File: config.mk
export PLATFORM = ihp-sg13g2
export DESIGN_NAME = ohc_11_adder_arbiter
export DESIGN_NICKNAME = d
export VERILOG_FILES = /design/src/rtl/ohc11_pkg.sv /design/src/rtl/ohc_11_modulo_adder.sv /design/src/rtl/rr_arbiter.sv /design/src/rtl/ohc_11_adder_arbiter.sv
export SDC_FILE = /design/constraint.sdc
export NUM_CORES = 1
export LEC_CHECK = 0
export ABC_AREA = 1
export BUFFER_PORTS_ARGS = -buffer_cell sg13g2_buf_1
export CAP_MARGIN = 20
export CORE_ASPECT_RATIO = 1.75
export CORE_MARGIN = 24
export CORE_UTILIZATION = 35
export CTS_CLUSTER_SIZE = 5
export DETAILED_ROUTE_END_ITERATION = 7
export SYNTH_ARGS = -nofsm -noshare
export SYNTH_HDL_FRONTEND = slang
export SYNTH_HIERARCHICAL = 1
export SYNTH_SLANG_ARGS = --single-unit
File: constraint.sdc
create_clock -name clk -period 2.7 [get_ports clk]
set_clock_uncertainty 0.1 [all_clocks]
set_input_delay 0.27 -clock clk [delete_from_list [all_inputs] [get_ports clk]]
set_output_delay 0.27 -clock clk [all_outputs]
set_load 0.02 [all_outputs]
File: src/rtl/ohc11_pkg.sv
// One-hot mod-11 residue types and helpers shared by the RNS adder slice.
package ohc11_pkg;

  localparam int unsigned OHC_W   = 11;
  localparam int unsigned RNS_MOD = 11;

  // Bit k set means residue k.
  typedef logic [OHC_W-1:0] ohc11_t;

  // Operand pair captured by the operand stage.
  typedef struct packed {
    ohc11_t a;
    ohc11_t b;
  } ohc11_pair_t;

  // A legal residue has exactly one bit set.
  function automatic logic ohc11_is_legal(input ohc11_t x);
    return $countones(x) == 1;
  endfunction

endpackage

File: src/rtl/ohc_11_modulo_adder.sv
// Combinational one-hot mod-11 adder.
// Ports: a, b - one-hot residues; sum - one-hot (a+b) mod 11.
// For illegal (non-one-hot) inputs the result is meaningless; callers mask it.
module ohc_11_modulo_adder
  import ohc11_pkg::*;
(
  input  ohc11_t a,
  input  ohc11_t b,
  output ohc11_t sum
);

  logic [3:0] k;

  // Cross-product of set bits: residue i plus residue j lands on (i+j) mod 11.
  always_comb begin
    sum = '0;
    k   = '0;
    for (int i = 0; i < int'(OHC_W); i++) begin
      for (int j = 0; j < int'(OHC_W); j++) begin
        k = 4'((i + j) % int'(RNS_MOD));
        if (a[i] && b[j]) sum[k] = 1'b1;
      end
    end
  end

endmodule

File: src/rtl/rr_arbiter.sv
// Round-robin arbiter with a registered priority pointer.
// Ports: clk, rst (sync, active-high); req - request vector; en - grant enable;
//        grant - one-hot grant (combinational); gnt_id - index of the grant.
// Pointer moves to one past the winner only when a grant is issued.
module rr_arbiter #(
  parameter  int unsigned NREQ = 4,
  localparam int unsigned IDW  = $clog2(NREQ)
) (
  input  logic            clk,
  input  logic            rst,
  input  logic [NREQ-1:0] req,
  input  logic            en,
  output logic [NREQ-1:0] grant,
  output logic [IDW-1:0]  gnt_id
);

  logic [IDW-1:0] ptr;
  logic [IDW-1:0] idx;
  logic           found;

  // Scan from the pointer, wrapping modulo NREQ; first valid request wins.
  always_comb begin
    grant  = '0;
    gnt_id = '0;
    found  = 1'b0;
    idx    = '0;
    for (int k = 0; k < int'(NREQ); k++) begin
      idx = IDW'((int'(ptr) + k) % int'(NREQ));
      if (en && !found && req[idx]) begin
        found      = 1'b1;
        grant[idx] = 1'b1;
        gnt_id     = idx;
      end
    end
  end

  // Pointer update.
  always_ff @(posedge clk) begin
    if (rst) begin
      ptr <= '0;
    end else if (found) begin
      ptr <= (gnt_id == IDW'(NREQ - 1)) ? '0 : gnt_id + 1'b1;
    end
  end

endmodule

File: src/rtl/ohc_11_adder_arbiter.sv
// Shares one one-hot mod-11 adder among NREQ requesters.
// Round-robin grant -> operand stage (S0) -> result stage (S1) with backpressure.
// Ports:
//   clk, rst              clock, synchronous active-high reset
//   req_valid/req_ready   per-requester handshake (req_ready is combinational)
//   req_a, req_b          packed operands, requester i at bits [11i+10:11i]
//   res_valid/res_ready   result handshake
//   res_data, res_id      one-hot sum and requester index
//   res_err               an operand was not exactly one-hot (res_data = 0)
//   op_count, err_count   delivered results / delivered errored results
module ohc_11_adder_arbiter
  import ohc11_pkg::*;
#(
  parameter  int unsigned NREQ = 4,
  parameter  int unsigned CNTW = 16,
  localparam int unsigned IDW  = $clog2(NREQ)
) (
  input  logic                  clk,
  input  logic                  rst,
  input  logic [NREQ-1:0]       req_valid,
  input  logic [NREQ*OHC_W-1:0] req_a,
  input  logic [NREQ*OHC_W-1:0] req_b,
  output logic [NREQ-1:0]       req_ready,
  output logic                  res_valid,
  output ohc11_t                res_data,
  output logic [IDW-1:0]        res_id,
  output logic                  res_err,
  input  logic                  res_ready,
  output logic [CNTW-1:0]       op_count,
  output logic [CNTW-1:0]       err_count
);

  logic           s0_valid;
  ohc11_pair_t    s0_opnd;
  logic [IDW-1:0] s0_id;

  logic            s1_free;
  logic            s0_free;
  logic            arb_en;
  logic [NREQ-1:0] grant;
  logic [IDW-1:0]  gnt_id;
  ohc11_pair_t     sel_opnd;
  ohc11_t          sum;
  logic            opnd_ok;

  // Stage availability; a stage is free if empty or its contents leave this cycle.
  assign s1_free = !res_valid || res_ready;
  assign s0_free = !s0_valid || s1_free;
  // No grants are shown while reset is held.
  assign arb_en  = s0_free && !rst;

  rr_arbiter #(.NREQ(NREQ)) u_arb (
    .clk    (clk),
    .rst    (rst),
    .req    (req_valid),
    .en     (arb_en),
    .grant  (grant),
    .gnt_id (gnt_id)
  );

  assign req_ready = grant;

  // Operand mux driven by the one-hot grant.
  always_comb begin
    sel_opnd = '0;
    for (int i = 0; i < int'(NREQ); i++) begin
      if (grant[i]) begin
        sel_opnd.a = req_a[i*OHC_W +: OHC_W];
        sel_opnd.b = req_b[i*OHC_W +: OHC_W];
      end
    end
  end

  ohc_11_modulo_adder u_add (
    .a   (s0_opnd.a),
    .b   (s0_opnd.b),
    .sum (sum)
  );

  assign opnd_ok = ohc11_is_legal(s0_opnd.a) && ohc11_is_legal(s0_opnd.b);

  // Pipeline and statistics registers.
  always_ff @(posedge clk) begin
    if (rst) begin
      s0_valid  <= 1'b0;
      s0_opnd   <= '0;
      s0_id     <= '0;
      res_valid <= 1'b0;
      res_data  <= '0;
      res_id    <= '0;
      res_err   <= 1'b0;
      op_count  <= '0;
      err_count <= '0;
    end else begin
      if (s1_free) begin
        res_valid <= s0_valid;
        if (s0_valid) begin
          res_data <= opnd_ok ? sum : '0;
          res_err  <= !opnd_ok;
          res_id   <= s0_id;
        end
      end
      if (s0_free) begin
        s0_valid <= |grant;
        if (|grant) begin
          s0_opnd <= sel_opnd;
          s0_id   <= gnt_id;
        end
      end
      if (res_valid && res_ready) begin
        op_count <= op_count + 1'b1;
        if (res_err) err_count <= err_count + 1'b1;
      end
    end
  end

endmodule

# ---- Word level (Yosys, flattened, before mapping)
# Cells that the tools add are included.
dict set report op_classes {
  n_addsub 26
  magnitude_cmp 8
  eq_ne 3
  muxes 155
  n_bitwise 3
  reduce_logical 148
}
# operator count
set ops {}
lappend ops {{$logic_and A1 B1 Y1} 135}
lappend ops {{$mux W1} 133}
lappend ops {{$mux W22} 4}
lappend ops {{$add A16 B1 Y16 const B} 2}
lappend ops {{$add A1 B1 Y2} 10}
lappend ops {{$mux W4} 4}
lappend ops {{$add A2 B2 Y3} 4}
lappend ops {{$lt A2 B3 Y1 const B} 4}
lappend ops {{$or A4 B4 Y4} 3}
lappend ops {{$mux W11} 1}
lappend ops {{$add A4 B3 Y5} 2}
lappend ops {{$eq A5 B1 Y1 const B} 2}
lappend ops {{$mux W2} 5}
lappend ops {{$add A3 B3 Y4} 2}
lappend ops {{$bmux W1 S2} 4}
lappend ops {{$demux W1 S2} 4}
lappend ops {{$ge A2 B1 Y1 const B} 4}
lappend ops {{$logic_not A1 Y1} 7}
lappend ops {{$add A2 B1 Y3} 2}
lappend ops {{$reduce_and A2 Y1} 3}
lappend ops {{$add A2 B1 Y2 const B} 2}
lappend ops {{$add A2 B2 Y2 const B} 2}
lappend ops {{$reduce_or A4 Y1} 1}
lappend ops {{$eq A2 B2 Y1 const B} 1}
lappend ops {{$logic_or A1 B1 Y1} 2}
dict set report totals {
  register_bits 74
  in_bits 95
  output_inout_bits 51
  elab_cells 354
}

# ---- Depth between registers and ports, before layout
# Gate-level depths: netlist (run 1).
dict set report depth {
  word_depth 22
  ltp_mapped 20
  mapped_depth_nobuf 18
}

# ---- Cells and area by module
# Netlist (run 1), hierarchy kept.
# mod instances cells_per_inst area_per_inst_um2 seq_area_each_um2
set by_module_without_submodules {}
lappend by_module_without_submodules {ohc_11_adder_arbiter 1 547 7579.8 3527.2}
lappend by_module_without_submodules {ohc_11_modulo_adder 1 237 2480.3 0.0}
lappend by_module_without_submodules {rr_arbiter 1 93 892.7 98.0}

# ---- Worst setup path before layout (run 1)
# Ideal clock, no wire load.
dict set report synth_path {
  path_type {input-to-reg}
  from {input port rst}
  to {register s0_opnd[7] (netlist bit)}
  setup_time_ps 124
  t_arrival_ps 2428
  t_required_ps 2476
  slack_ps 48
  path_stages 19
  n_path_buf 5
  path_cell_list {buf_1 buf_1 buf_1 nor2_1 nand2_1 nor2_1 nand3_1 inv_1 nor2_1 o21ai_1 and2_1 buf_1 nor2_1 nand3b_1 nand2_1 inv_1 buf_1 o21ai_1 a21oi_1}
}
dict set report synth_between {
  elab_cells_between_ends 28
  classes_between {11 x mux; 3 x bitwise; 14 x reduce/logical}
}
# element line_no
set synth_rtl {}
lappend synth_rtl {{from (decl)} ohc_11_adder_arbiter.sv:19} ;# input logic rst,
lappend synth_rtl {{$logic_not A1 Y1 (*)} ohc_11_adder_arbiter.sv:50} ;# assign arb_en = s0_free && !rst;
lappend synth_rtl {{$logic_and A1 B1 Y1 (*)} ohc_11_adder_arbiter.sv:50}
lappend synth_rtl {{net arb_en} ohc_11_adder_arbiter.sv:39} ;# logic arb_en;
lappend synth_rtl {{$logic_and A1 B1 Y1} rr_arbiter.sv:29} ;# if (en && !found && req[idx]) begin
lappend synth_rtl {{$mux W1} rr_arbiter.sv:29}
lappend synth_rtl {{$logic_not A1 Y1} rr_arbiter.sv:29}
lappend synth_rtl {{$logic_and A1 B1 Y1 (2 in series)} rr_arbiter.sv:29}
lappend synth_rtl {{$mux W1} rr_arbiter.sv:29}
lappend synth_rtl {{$logic_not A1 Y1} rr_arbiter.sv:29}
lappend synth_rtl {{$logic_and A1 B1 Y1 (2 in series)} rr_arbiter.sv:29}
lappend synth_rtl {{$mux W1} rr_arbiter.sv:29}
lappend synth_rtl {{$logic_not A1 Y1} rr_arbiter.sv:29}
lappend synth_rtl {{$logic_and A1 B1 Y1 (2 in series)} rr_arbiter.sv:29}
lappend synth_rtl {{$mux W4 (*)} rr_arbiter.sv:29}
lappend synth_rtl {{net req_ready[3]} ohc_11_adder_arbiter.sv:23} ;# output logic [NREQ-1:0] req_ready,
lappend synth_rtl {{$reduce_or A4 Y1} ohc_11_adder_arbiter.sv:105} ;# if (|grant) begin
lappend synth_rtl {{$reduce_and A2 Y1 (no line)} --}
lappend synth_rtl {{to (signal assigned)} ohc_11_adder_arbiter.sv:106} ;# s0_opnd <= sel_opnd;
lappend synth_rtl {{to (decl)} ohc_11_adder_arbiter.sv:34} ;# ohc11_pair_t s0_opnd;
# The timed path passes the listed nets; every way through them passes the cells marked *.
# A chain may end at the register's enable or synchronous reset.

# ---- Worst setup path in the final report (run 1)
dict set report layout_path {
  from {register u_arb.ptr[1]}
  to {register s0_opnd[9] (netlist bit)}
}
dict set report layout_between {
  elab_chain_cells 20
  elab_cells_between_ends 57
  classes_between {3 x add/sub; 8 x order compare; 27 x mux; 3 x bitwise; 16 x reduce/logical}
}
# element line_no
set layout_lines {}
lappend layout_lines {{from (decl)} rr_arbiter.sv:17} ;# logic [IDW-1:0] ptr;
lappend layout_lines {{from (signal assigned)} rr_arbiter.sv:42} ;# ptr <= (gnt_id == IDW'(NREQ - 1)) ? '0 : gnt_id + 1'b1;
lappend layout_lines {{branches (longest 15 deep; another with $lt A2 B3 Y1)} --}
lappend layout_lines {{$mux W4 (*)} rr_arbiter.sv:29}
lappend layout_lines {{$mux W22 (4 in series)} ohc_11_adder_arbiter.sv:67} ;# if (grant[i]) begin
# Every way passes the cells marked *. The select of a mux whose other input is x is not followed.

==> flow_summary.yaml, run 1 <==
finish:
  seq_area_um2: 3630
  drive_gt1_frac: 0.0949
  fillCellCount: 2034
  fin_area_um2: 12900
  final_cell_mix: "buf_1, nand2_1, inv_1, nor2_1"
  area_growth_pct: 17.7
  multi_input_area_um2: 5690
  antenna_cells: 0
  nets: 1229
  layout_commonest_cell: "buf_1"
sta:
  final.min_clock_period_ps: 2390
  max_slew_margin: 0.854
  hold_ws_ps: 129
  setup_viol: 0
  finalHoldViolCount: 0
  fmax_ghz: 0.419
  maxSlewViolCount: 0
  setup_tns_ps: 0
  fin_crit_sh: 0.884
  drv_fanout: 1
  grt_setup_unrepaired: "no"
  tightest_slew_ps: 365
global_routing:
  grt-ovfl-total: 0
  grt_pass1_wl_um: 40700
  antenna_found_initial: 0
  grt_pass1_vias: 6119
  grt_max_degree: 17
  gr-usage-all-layers: 0.0687
min_path:
  hp-class: "in2reg"
  hold_end: "s0_opnd[19]"
  hold_depth: 5
  hold_start: "req_a[30]"
clock_tree:
  cts_hold_buffers: 0
  clock_sinks: 74
  cts_inserted_buffers: 17
  cts_tree: "built"
  postCtsSetupBuffers: 0
  htreeDepth: 4
  clk_pin_slew_worst_paths_ps: 30
  cts_max_path_buffers: 2
  cts_root_buf: "buf_8"
  clk_latency_ps: 300
floorplanning:
  nWellTaps: 0
  rows: 61
  die-height_um: 282
  coreArea_um2: 30800
  pin_count: 146
  initial_core_util: 0.356
  dieArea_um2: 51300
  die_x_um: 182
power_and_ir_drop:
  leakage_nw: 1160
  ir_drop_mv: 14.4
  p_int_mw: 3.72
  switching_share: 0.380
  pwr-share-clk: 0.216
  switching_power_mw: 2.28
  p_comb_frac: 0.444
  pwr-share-seq: 0.340
  powerDensity_nw_per_um2: 465
place:
  globalplace.congestion: 0.561
  dpl_cell_area_um2: 12100
  portBuffers: 145
  dp_hpwl_um: 21000
synth:
  ys_seq_area_frac: 0.331
  yosysWarnings: 5
  syn-cell-area_um2: 11000
  postSynthAreaPerCell_um2: 12.5
  ys_ff_latch: 74
  synth.distinct_cells: 31
  postSynthCellCount: 877
drt:
  metal4WireLength_um: 874
  wl_metal2_um: 13400
  drc: 0
  metal3_wirelength_um: 11300
  ant_nets: 0
  routed_wl_um: 25600
  wl_per_cell_um: 22.5
  vias_per_cell: 5.41
  drt_iter0_drc: 410
  dr.pass1.iters: 5
  vias: 6160
critical_path:
  start_kind: "flop"
  worstPathRequired_ps: 2760
  worstReg2RegStart: "u_arb/ptr[1]"
  r2r_slack_ps: 310
  rr_worst_depth: 18
  cp.arrival_ps: 2450
  crit_fanout: 7
  r2r-end: "s0_opnd[9]"
  endpoint_kind: "flop"
  path_class: "reg2reg"
job:
  maxCapViolations: 0
status:
  status: "complete, but fails checks"
  failed_checks: "fanout limit"
==> metal layers <==
layer	vias to the layer above	GRT usage	share of wire
Metal5	-	0	0.00023
Metal4	2	0.000518	0.034
Metal3	144	0.105	0.44
Metal2	2693	0.177	0.53
Metal1	3321	-	-
==> through the flow <==
stage               std cells  power, mW  utilization  setup slack [ps]
floorplan                 949       4.24            -              48.1
global placement         1115       4.68        0.393               223
detailed placement       1115       4.72        0.393               184
CTS                      1138       6.04        0.419               294
global route             1138       6.47        0.419              48.6
finish                   1138       6.00        0.419               314
==> synth_stat cells <==
cell	n	area share
and2_1	3	0.0025
or2_1	1	0.00083
o21ai_1	44	0.036
nand2_2	62	0.062
buf_1	25	0.017
and4_1	1	0.0013
nand4_1	4	0.0040
nor2_1	80	0.053
nand3b_1	2	0.0023
nor3_1	35	0.029
a21oi_1	54	0.045
xnor2_1	7	0.0093
nor2b_2	13	0.015
dfrbpq_1	74	0.33
inv_4	1	0.00099
tiehi	2	0.0013
a221oi_1	22	0.029
buf_16	10	0.041
buf_8	14	0.030
inv_2	5	0.0033
nand3_1	58	0.048
nor2_2	3	0.0030
nand2b_1	25	0.021
a22oi_1	21	0.021
buf_2	2	0.0017
nor3_2	1	0.0015
xor2_1	1	0.0013
nor2b_1	14	0.012
nor4_2	1	0.0020
nand2_1	183	0.12
inv_1	109	0.054
==> cell type report <==
type                       count  share of cell area
timing repair buffer         217               0.125
clock buffer                  17              0.0581
clock inverter                 6             0.00253
multi-input combinational    635               0.442
inverter                     115              0.0497
tie                           74              0.0417
sequential                    74               0.281
==> cell families after synthesis <==
family | count (synthesis) | share of synthesized area
AO/OA/AOI/OAI | 141 | 0.131
buffers and inverters | 166 | 0.148
other | 2 | 0.00133
XOR/XNOR | 8 | 0.0106
AND/OR/NAND/NOR | 486 | 0.378
flip-flops | 74 | 0.331
==> worst max-delay path, cell delays in order (launching register included) <==
cell and delay, ps:
dfrbpq_1 260, buf_1 170, xor2_1 210, nand2_2 100, nor2b_1 90, nor2_1 60, nand3_1 130, inv_2 70
nand2_2 40, o21ai_1 70, and2_1 220, nor2_1 90, nand3b_1 60, nand2_1 60, inv_1 90, buf_1 140
buf_1 150, o21ai_1 80, a21oi_1 70
==> what timing repair did <==
action | in CTS | in global routing
gates resized for setup | 0 | 2
endpoints found under the setup margin | 0 | 1
endpoints found under the hold margin | 0 | 0
==> registers in the layout, summed over array words and instances (netlist names) <==
| name | cells |
|---|---|
| u_arb/ptr | 2 |
| err_count | 16 |
| s0_id | 2 |
| op_count | 16 |
| s0_opnd | 22 |
| res_id | 2 |
| res_valid | 1 |
| res_data | 11 |
| res_err | 1 |
| s0_valid | 1 |
==> power groups by stage <==
stage               combinational, mW  clock, mW  sequential (mW)
global placement                 2.63          0             2.05
CTS                              2.67       1.32             2.04
detailed placement               2.66          0             2.05
floorplan                        2.19          0             2.05
finish                           2.67       1.30             2.04
global route                     3.03       1.37             2.07
==> worst max-delay path by stage <==
stage                      start     endpoint  slack, ps  cells past startpoint
floorplan                    rst   s0_opnd[7]         50                     19
global placement       res_ready  s0_opnd[13]        220                     19
detailed placement     res_ready   s0_opnd[9]        180                     19
CTS                 u_arb/ptr[0]  s0_opnd[12]        290                     18
global route           res_valid   s0_opnd[9]         50                     19
finish              u_arb/ptr[1]   s0_opnd[9]        310                     18
Power figures use the tool's default switching activity.
==> run 2, diff against run 1 <==
CORE_UTILIZATION = 50   (was 35)
PLACE_DENSITY = 0.77   (was default)
==> run 2 against run 1 <==
  * Register-to-register slack improved by 30 ps
  * Via count about the same
  * Clock-buffer cell count is the same
  * The flow still finishes with violations (fanout limit)
  * Setup slack better by 17 ps
  * Largest cell class unchanged
  * Maximum frequency increased by 0.72%
  * Highest routed layer is now Metal4
  * Sequential power is essentially flat
==> flow_summary.yaml, run 2 (synthesized netlist as in run 1, its figures left out) <==
power_and_ir_drop:
  ir_drop_mv: 13.9
  powerDensity_nw_per_um2: 460
  leakage_nw: 591
finish:
  antenna_cells: 0
  layout_commonest_cell: "buf_1"
  top_register: "s0_opnd"
  area_growth_pct: 17.9
  final_cell_mix: "buf_1, nand2_1, inv_1, nor2_1"
  final_cells: 1142
  fin_area_um2: 12900
  largest_reg_flops: 22
  seq_area_um2: 3630
  finalCoreUtilization: 0.599
  multi_input_area_um2: 5690
  fillCellCount: 1260
  reg.largest.list: "s0_opnd x22, err_count x16, op_count x16"
  drive_gt1_frac: 0.0946
  nets: 1233
clock_tree:
  postCtsSetupBuffers: 0
  cts-resized-gates: 0
  cts_inserted_buffers: 17
  htreeDepth: 4
  cts_tree: "built"
  clock_sinks: 74
  cts_hold_buffers: 0
  clk_latency_ps: 300
  cts_root_buf: "buf_8"
  cts_max_path_buffers: 2
  clk_pin_slew_worst_paths_ps: 30
critical_path:
  crit_fanout: 8
  r2r_slack_ps: 340
  r2r-end: "s0_opnd[0]"
  crit_family: "buffers and inverters"
  worstPathRequired_ps: 2330
  cp.arrival_ps: 2000
  cpMaxStageDelayCell: "dfrbpq_1"
  endpoint_kind: "primary output"
  max_stage_delay_ps: 240
  crit_top_cell: "nand2_1"
  cp-startpoint: "u_arb/ptr[0]"
  crit_chain: "buf_2 -> inv_2 -> nand2b_1 -> nand2_1 -> nand2_1 -> nand2_1 -> a21oi_1 -> nand3_1 -> inv_2 -> nand2_2 -> o21ai_1 -> and2_1 -> buf_1 -> buf_1"
  start_kind: "flop"
  path_class: "reg2out"
  worstReg2RegStart: "u_arb/ptr[0]"
  crit_buf_inv: 5
  rr_worst_depth: 18
job:
  maxCapViolations: 0
global_routing:
  grt-ovfl-total: 0
  antenna_found_initial: 0
  grt_pass1_vias: 5998
  grt_pass1_wl_um: 39100
  grt_max_degree: 17
  gr-usage-all-layers: 0.0879
sta:
  setup_tns_ps: 0
  hold_ws_ps: 129
  fin_crit_sh: 0.877
  fmax_ghz: 0.422
  max_slew_margin: 0.869
  grt_setup_unrepaired: "no"
  finalHoldViolCount: 0
  tightest_slew_ps: 329
  drv_fanout: 1
  maxSlewViolCount: 0
  setup_viol: 0
  final.min_clock_period_ps: 2370
min_path:
  hold_start: "req_b[29]"
  hold_end: "s0_opnd[7]"
  hp-class: "in2reg"
  hold_depth: 5
status:
  status: "complete, but fails checks"
  failed_checks: "fanout limit"
place:
  globalplace.congestion: 0.574
  dpl_cell_area_um2: 12100
  dp.cells: 1119
  dp_hpwl_um: 20300
  portBuffers: 145
floorplanning:
  pin_count: 146
  coreArea_um2: 21600
  rows: 51
  die_x_um: 160
  nWellTaps: 0
  initial_core_util: 0.508
  die-height_um: 244
  dieArea_um2: 39000
drt:
  vias: 6164
  vias_per_cell: 5.40
  wl_per_cell_um: 21.7
  dr.pass1.iters: 5
  routed_wl_um: 24800
  ant_nets: 0
  drc: 0
  drt_iter0_drc: 318
## run 2: changes by cell type in the layout (fill, tap and decap cells not counted), sizes merged
| cell | before | now |
|---|---|---|
| buf | 234 | 238 |
## run 2: metal layers
metal	track usage	part of all wire	wire length [µm]
Metal3	0.132	0.44	10900
Metal5	0	0	0
Metal2	0.231	0.52	12800
Metal4	0.000939	0.047	1160
## run 2: cell type report
type	count	share of cell area
Clock buffer	17	0.0580
Clock inverter	6	0.00253
Inverter	115	0.0496
Multi-Input combinational cell	635	0.441
Sequential cell	74	0.281
Tie cell	74	0.0416
Timing Repair Buffer	221	0.127
## run 2: worst max path at each step
stage                         to  cells after the start  slack (ps)
floorplan             s0_opnd[7]                     19          50
global placement      s0_opnd[5]                     17         260
detailed placement    s0_opnd[6]                     18         190
CTS                 req_ready[3]                     12         340
global route          s0_opnd[6]                     17          20
finish              req_ready[3]                     14         330
## run 2: worst min-delay path, cell delays in order
cell and delay, ps:
buf_1 50, inv_1 30, a22oi_1 50, nand2b_1 40
a21oi_1 50
## run 2: power by group
| group | total [mW] | switching, mW | internal (mW) |
|---|---|---|---|
| Sequential | 2.01 | 0.168 | 1.84 |
| Clock | 1.27 | 0.380 | 0.892 |
| Combinational | 2.66 | 1.67 | 0.986 |
| Total | 5.94 | 2.22 | 3.72 |
## run 2: per-stage QoR
step | total power, mW | setup slack [ps]
finish | 5.94 | 332
global route | 6.37 | 15.5
CTS | 5.95 | 340
detailed placement | 4.66 | 186
global placement | 4.62 | 265
floorplan | 4.24 | 48.1
==> run 3, diff against run 2 <==
CTS_BUF_LIST = sg13g2_buf_2   (was default)
PLACE_DENSITY = 0.74   (was 0.77)
clock period = 2.9 ns   (was 2.7 ns; I/O delays follow)
==> run 3 against run 2 <==
  * The flow still finishes with violations (fanout limit)
  * Non-clock buffer count is 7 lower
  * Flip-flop and latch count stayed put
  * Wire length is 1.2% lower
  * Clock power is 72% lower
  * Die area stayed put
  * Sequential share of layout area is 1.6 points higher
  * Register-to-register slack better by 110 ps
  * Final cell count is 0.61% lower
  * Worst hold slack worse by 40 ps
  * Final area is 5.2% lower
  * Clock-buffer cell count stayed put
  * Largest power group unchanged
==> flow_summary.yaml, run 3 (synthesized netlist as in run 1, its figures left out) <==
global_routing:
  antenna_found_initial: 0
  grt-ovfl-total: 0
  grt_max_degree: 17
  gr-usage-all-layers: 0.0874
  grt_pass1_vias: 6029
  grt_pass1_wl_um: 39000
drt:
  metal3_wirelength_um: 10900
  vias_per_cell: 5.39
  dr.pass1.iters: 5
  drt_iter0_drc: 369
  ant_nets: 0
  routed_wl_um: 24500
  metal4WireLength_um: 1320
  vias: 6118
  wl_metal2_um: 12300
  wl_per_cell_um: 21.6
  drc: 0
clock_tree:
  cts-resized-gates: 0
  clock_sinks: 74
  cts_max_path_buffers: 2
  clk_latency_ps: 340
  cts_root_buf: "buf_2"
  htreeDepth: 4
  cts_tree: "built"
  cts_inserted_buffers: 17
  postCtsSetupBuffers: 0
  clk_pin_slew_worst_paths_ps: 70
  cts_hold_buffers: 0
finish:
  top_register: "s0_opnd"
  largest_reg_flops: 22
  area_growth_pct: 11.7
  nets: 1226
  antenna_cells: 0
  layout_commonest_cell: "buf_1"
  final_cells: 1135
  reg.largest.list: "s0_opnd x22, err_count x16, op_count x16"
  drive_gt1_frac: 0.0925
  final_cell_mix: "buf_1, nand2_1, inv_1, nor2_1"
sta:
  finalHoldViolCount: 0
  final.min_clock_period_ps: 2530
  tightest_slew_ps: 342
  max_slew_margin: 0.864
  drv_fanout: 1
  grt_setup_unrepaired: "no"
  maxSlewViolCount: 0
  setup_tns_ps: 0
  fmax_ghz: 0.396
  fin_crit_sh: 0.872
  setup_viol: 0
floorplanning:
  coreArea_um2: 21600
  initial_core_util: 0.508
  die-height_um: 244
  rows: 51
  dieArea_um2: 39000
  pin_count: 146
  nWellTaps: 0
  die_x_um: 160
critical_path:
  crit_fanout: 8
  start_kind: "flop"
  critical_path.endpoint: "req_ready[3]"
  endpoint_kind: "primary output"
  cp.arrival_ps: 2140
  cp-startpoint: "res_valid"
  crit_top_cell: "nor2_1"
  worstReg2RegStart: "res_valid"
  max_stage_delay_ps: 260
  r2r-end: "s0_opnd[14]"
  cpMaxStageDelayCell: "nor2_1"
  path_class: "reg2out"
  rr_worst_depth: 18
  r2r_slack_ps: 450
  crit_chain: "nand2b_1 -> nor2_1 -> nor2_1 -> nand2_1 -> nor2_1 -> nand3_1 -> inv_1 -> nor2_1 -> o21ai_1 -> and2_1 -> buf_1 -> buf_1"
  worstPathRequired_ps: 2510
place:
  portBuffers: 145
  dp.cells: 1112
  globalplace.congestion: 0.569
  dp_hpwl_um: 20400
min_path:
  hp-class: "in2reg"
  hold_start: "req_b[27]"
  hold_depth: 5
power_and_ir_drop:
  leakage_nw: 606
  ir_drop_mv: 14.7
  powerDensity_nw_per_um2: 380
status:
  status: "complete, but fails checks"
  failed_checks: "fanout limit"
job:
  maxCapViolations: 0
[run 3: cell count changes in the layout (fill, tap and decap cells not counted)]
| cell | delta |
|---|---|
| buf_8 | -2 |
| buf_4 | -2 |
| buf_2 | +17 |
| buf_16 | -16 |
| buf_1 | -4 |
[run 3: how the worst min path moves through the flow]
| stage | endpoint | slack [ps] |
|---|---|---|
| finish | s0_opnd[5] | 90 |
| global placement | res_id[0] | 180 |
| floorplan | res_id[0] | 170 |
| global route | s0_opnd[10] | 40 |
| detailed placement | s0_id[0] | 190 |
| CTS | s0_opnd[5] | 70 |
[run 3: worst max-delay path, delay by kind of cell (launching register included)]
kind / cells / cell delay, ps
AOI/OAI and AO/OA: 1 / 140
buffers and inverters: 3 / 450
DFF: 1 / 200
and+or+nand+nor: 8 / 1010
[run 3: cell type report]
type                       count  area [µm²]
inverter                     115         640
timing repair buffer         214        1560
tie                           74         537
fill                        1338        9320
sequential                    74        3630
clock inverter                 6        32.7
multi-input combinational    635        5690
clock buffer                  17         154
[run 3: power by group]
part | internal, mW | total (mW) | switching (mW)
clock network | 0.120 | 0.354 | 0.233
logic | 0.877 | 2.42 | 1.54
registers | 1.70 | 1.89 | 0.189
[run 3: stage by stage]
stage	setup WS [ps]	power, mW	hold slack [ps]	util	area, µm²
6_report	372	4.66	88.9	0.568	12200
5_1_grt	63.6	5.05	44.0	0.568	12200
4_1_cts	359	4.66	70.9	0.568	12200
3_5_place_dp	282	4.32	192	0.559	12000
3_3_place_gp	356	4.29	181	0.559	12000
2_1_floorplan	228	3.94	169	-	11500
[run 3: per-layer routing]
metal / part of all wire / global-route usage
Metal2: 0.50 / 0.226
Metal3: 0.44 / 0.132
Metal4: 0.054 / 0.00282
Metal5: 0.00020 / 0
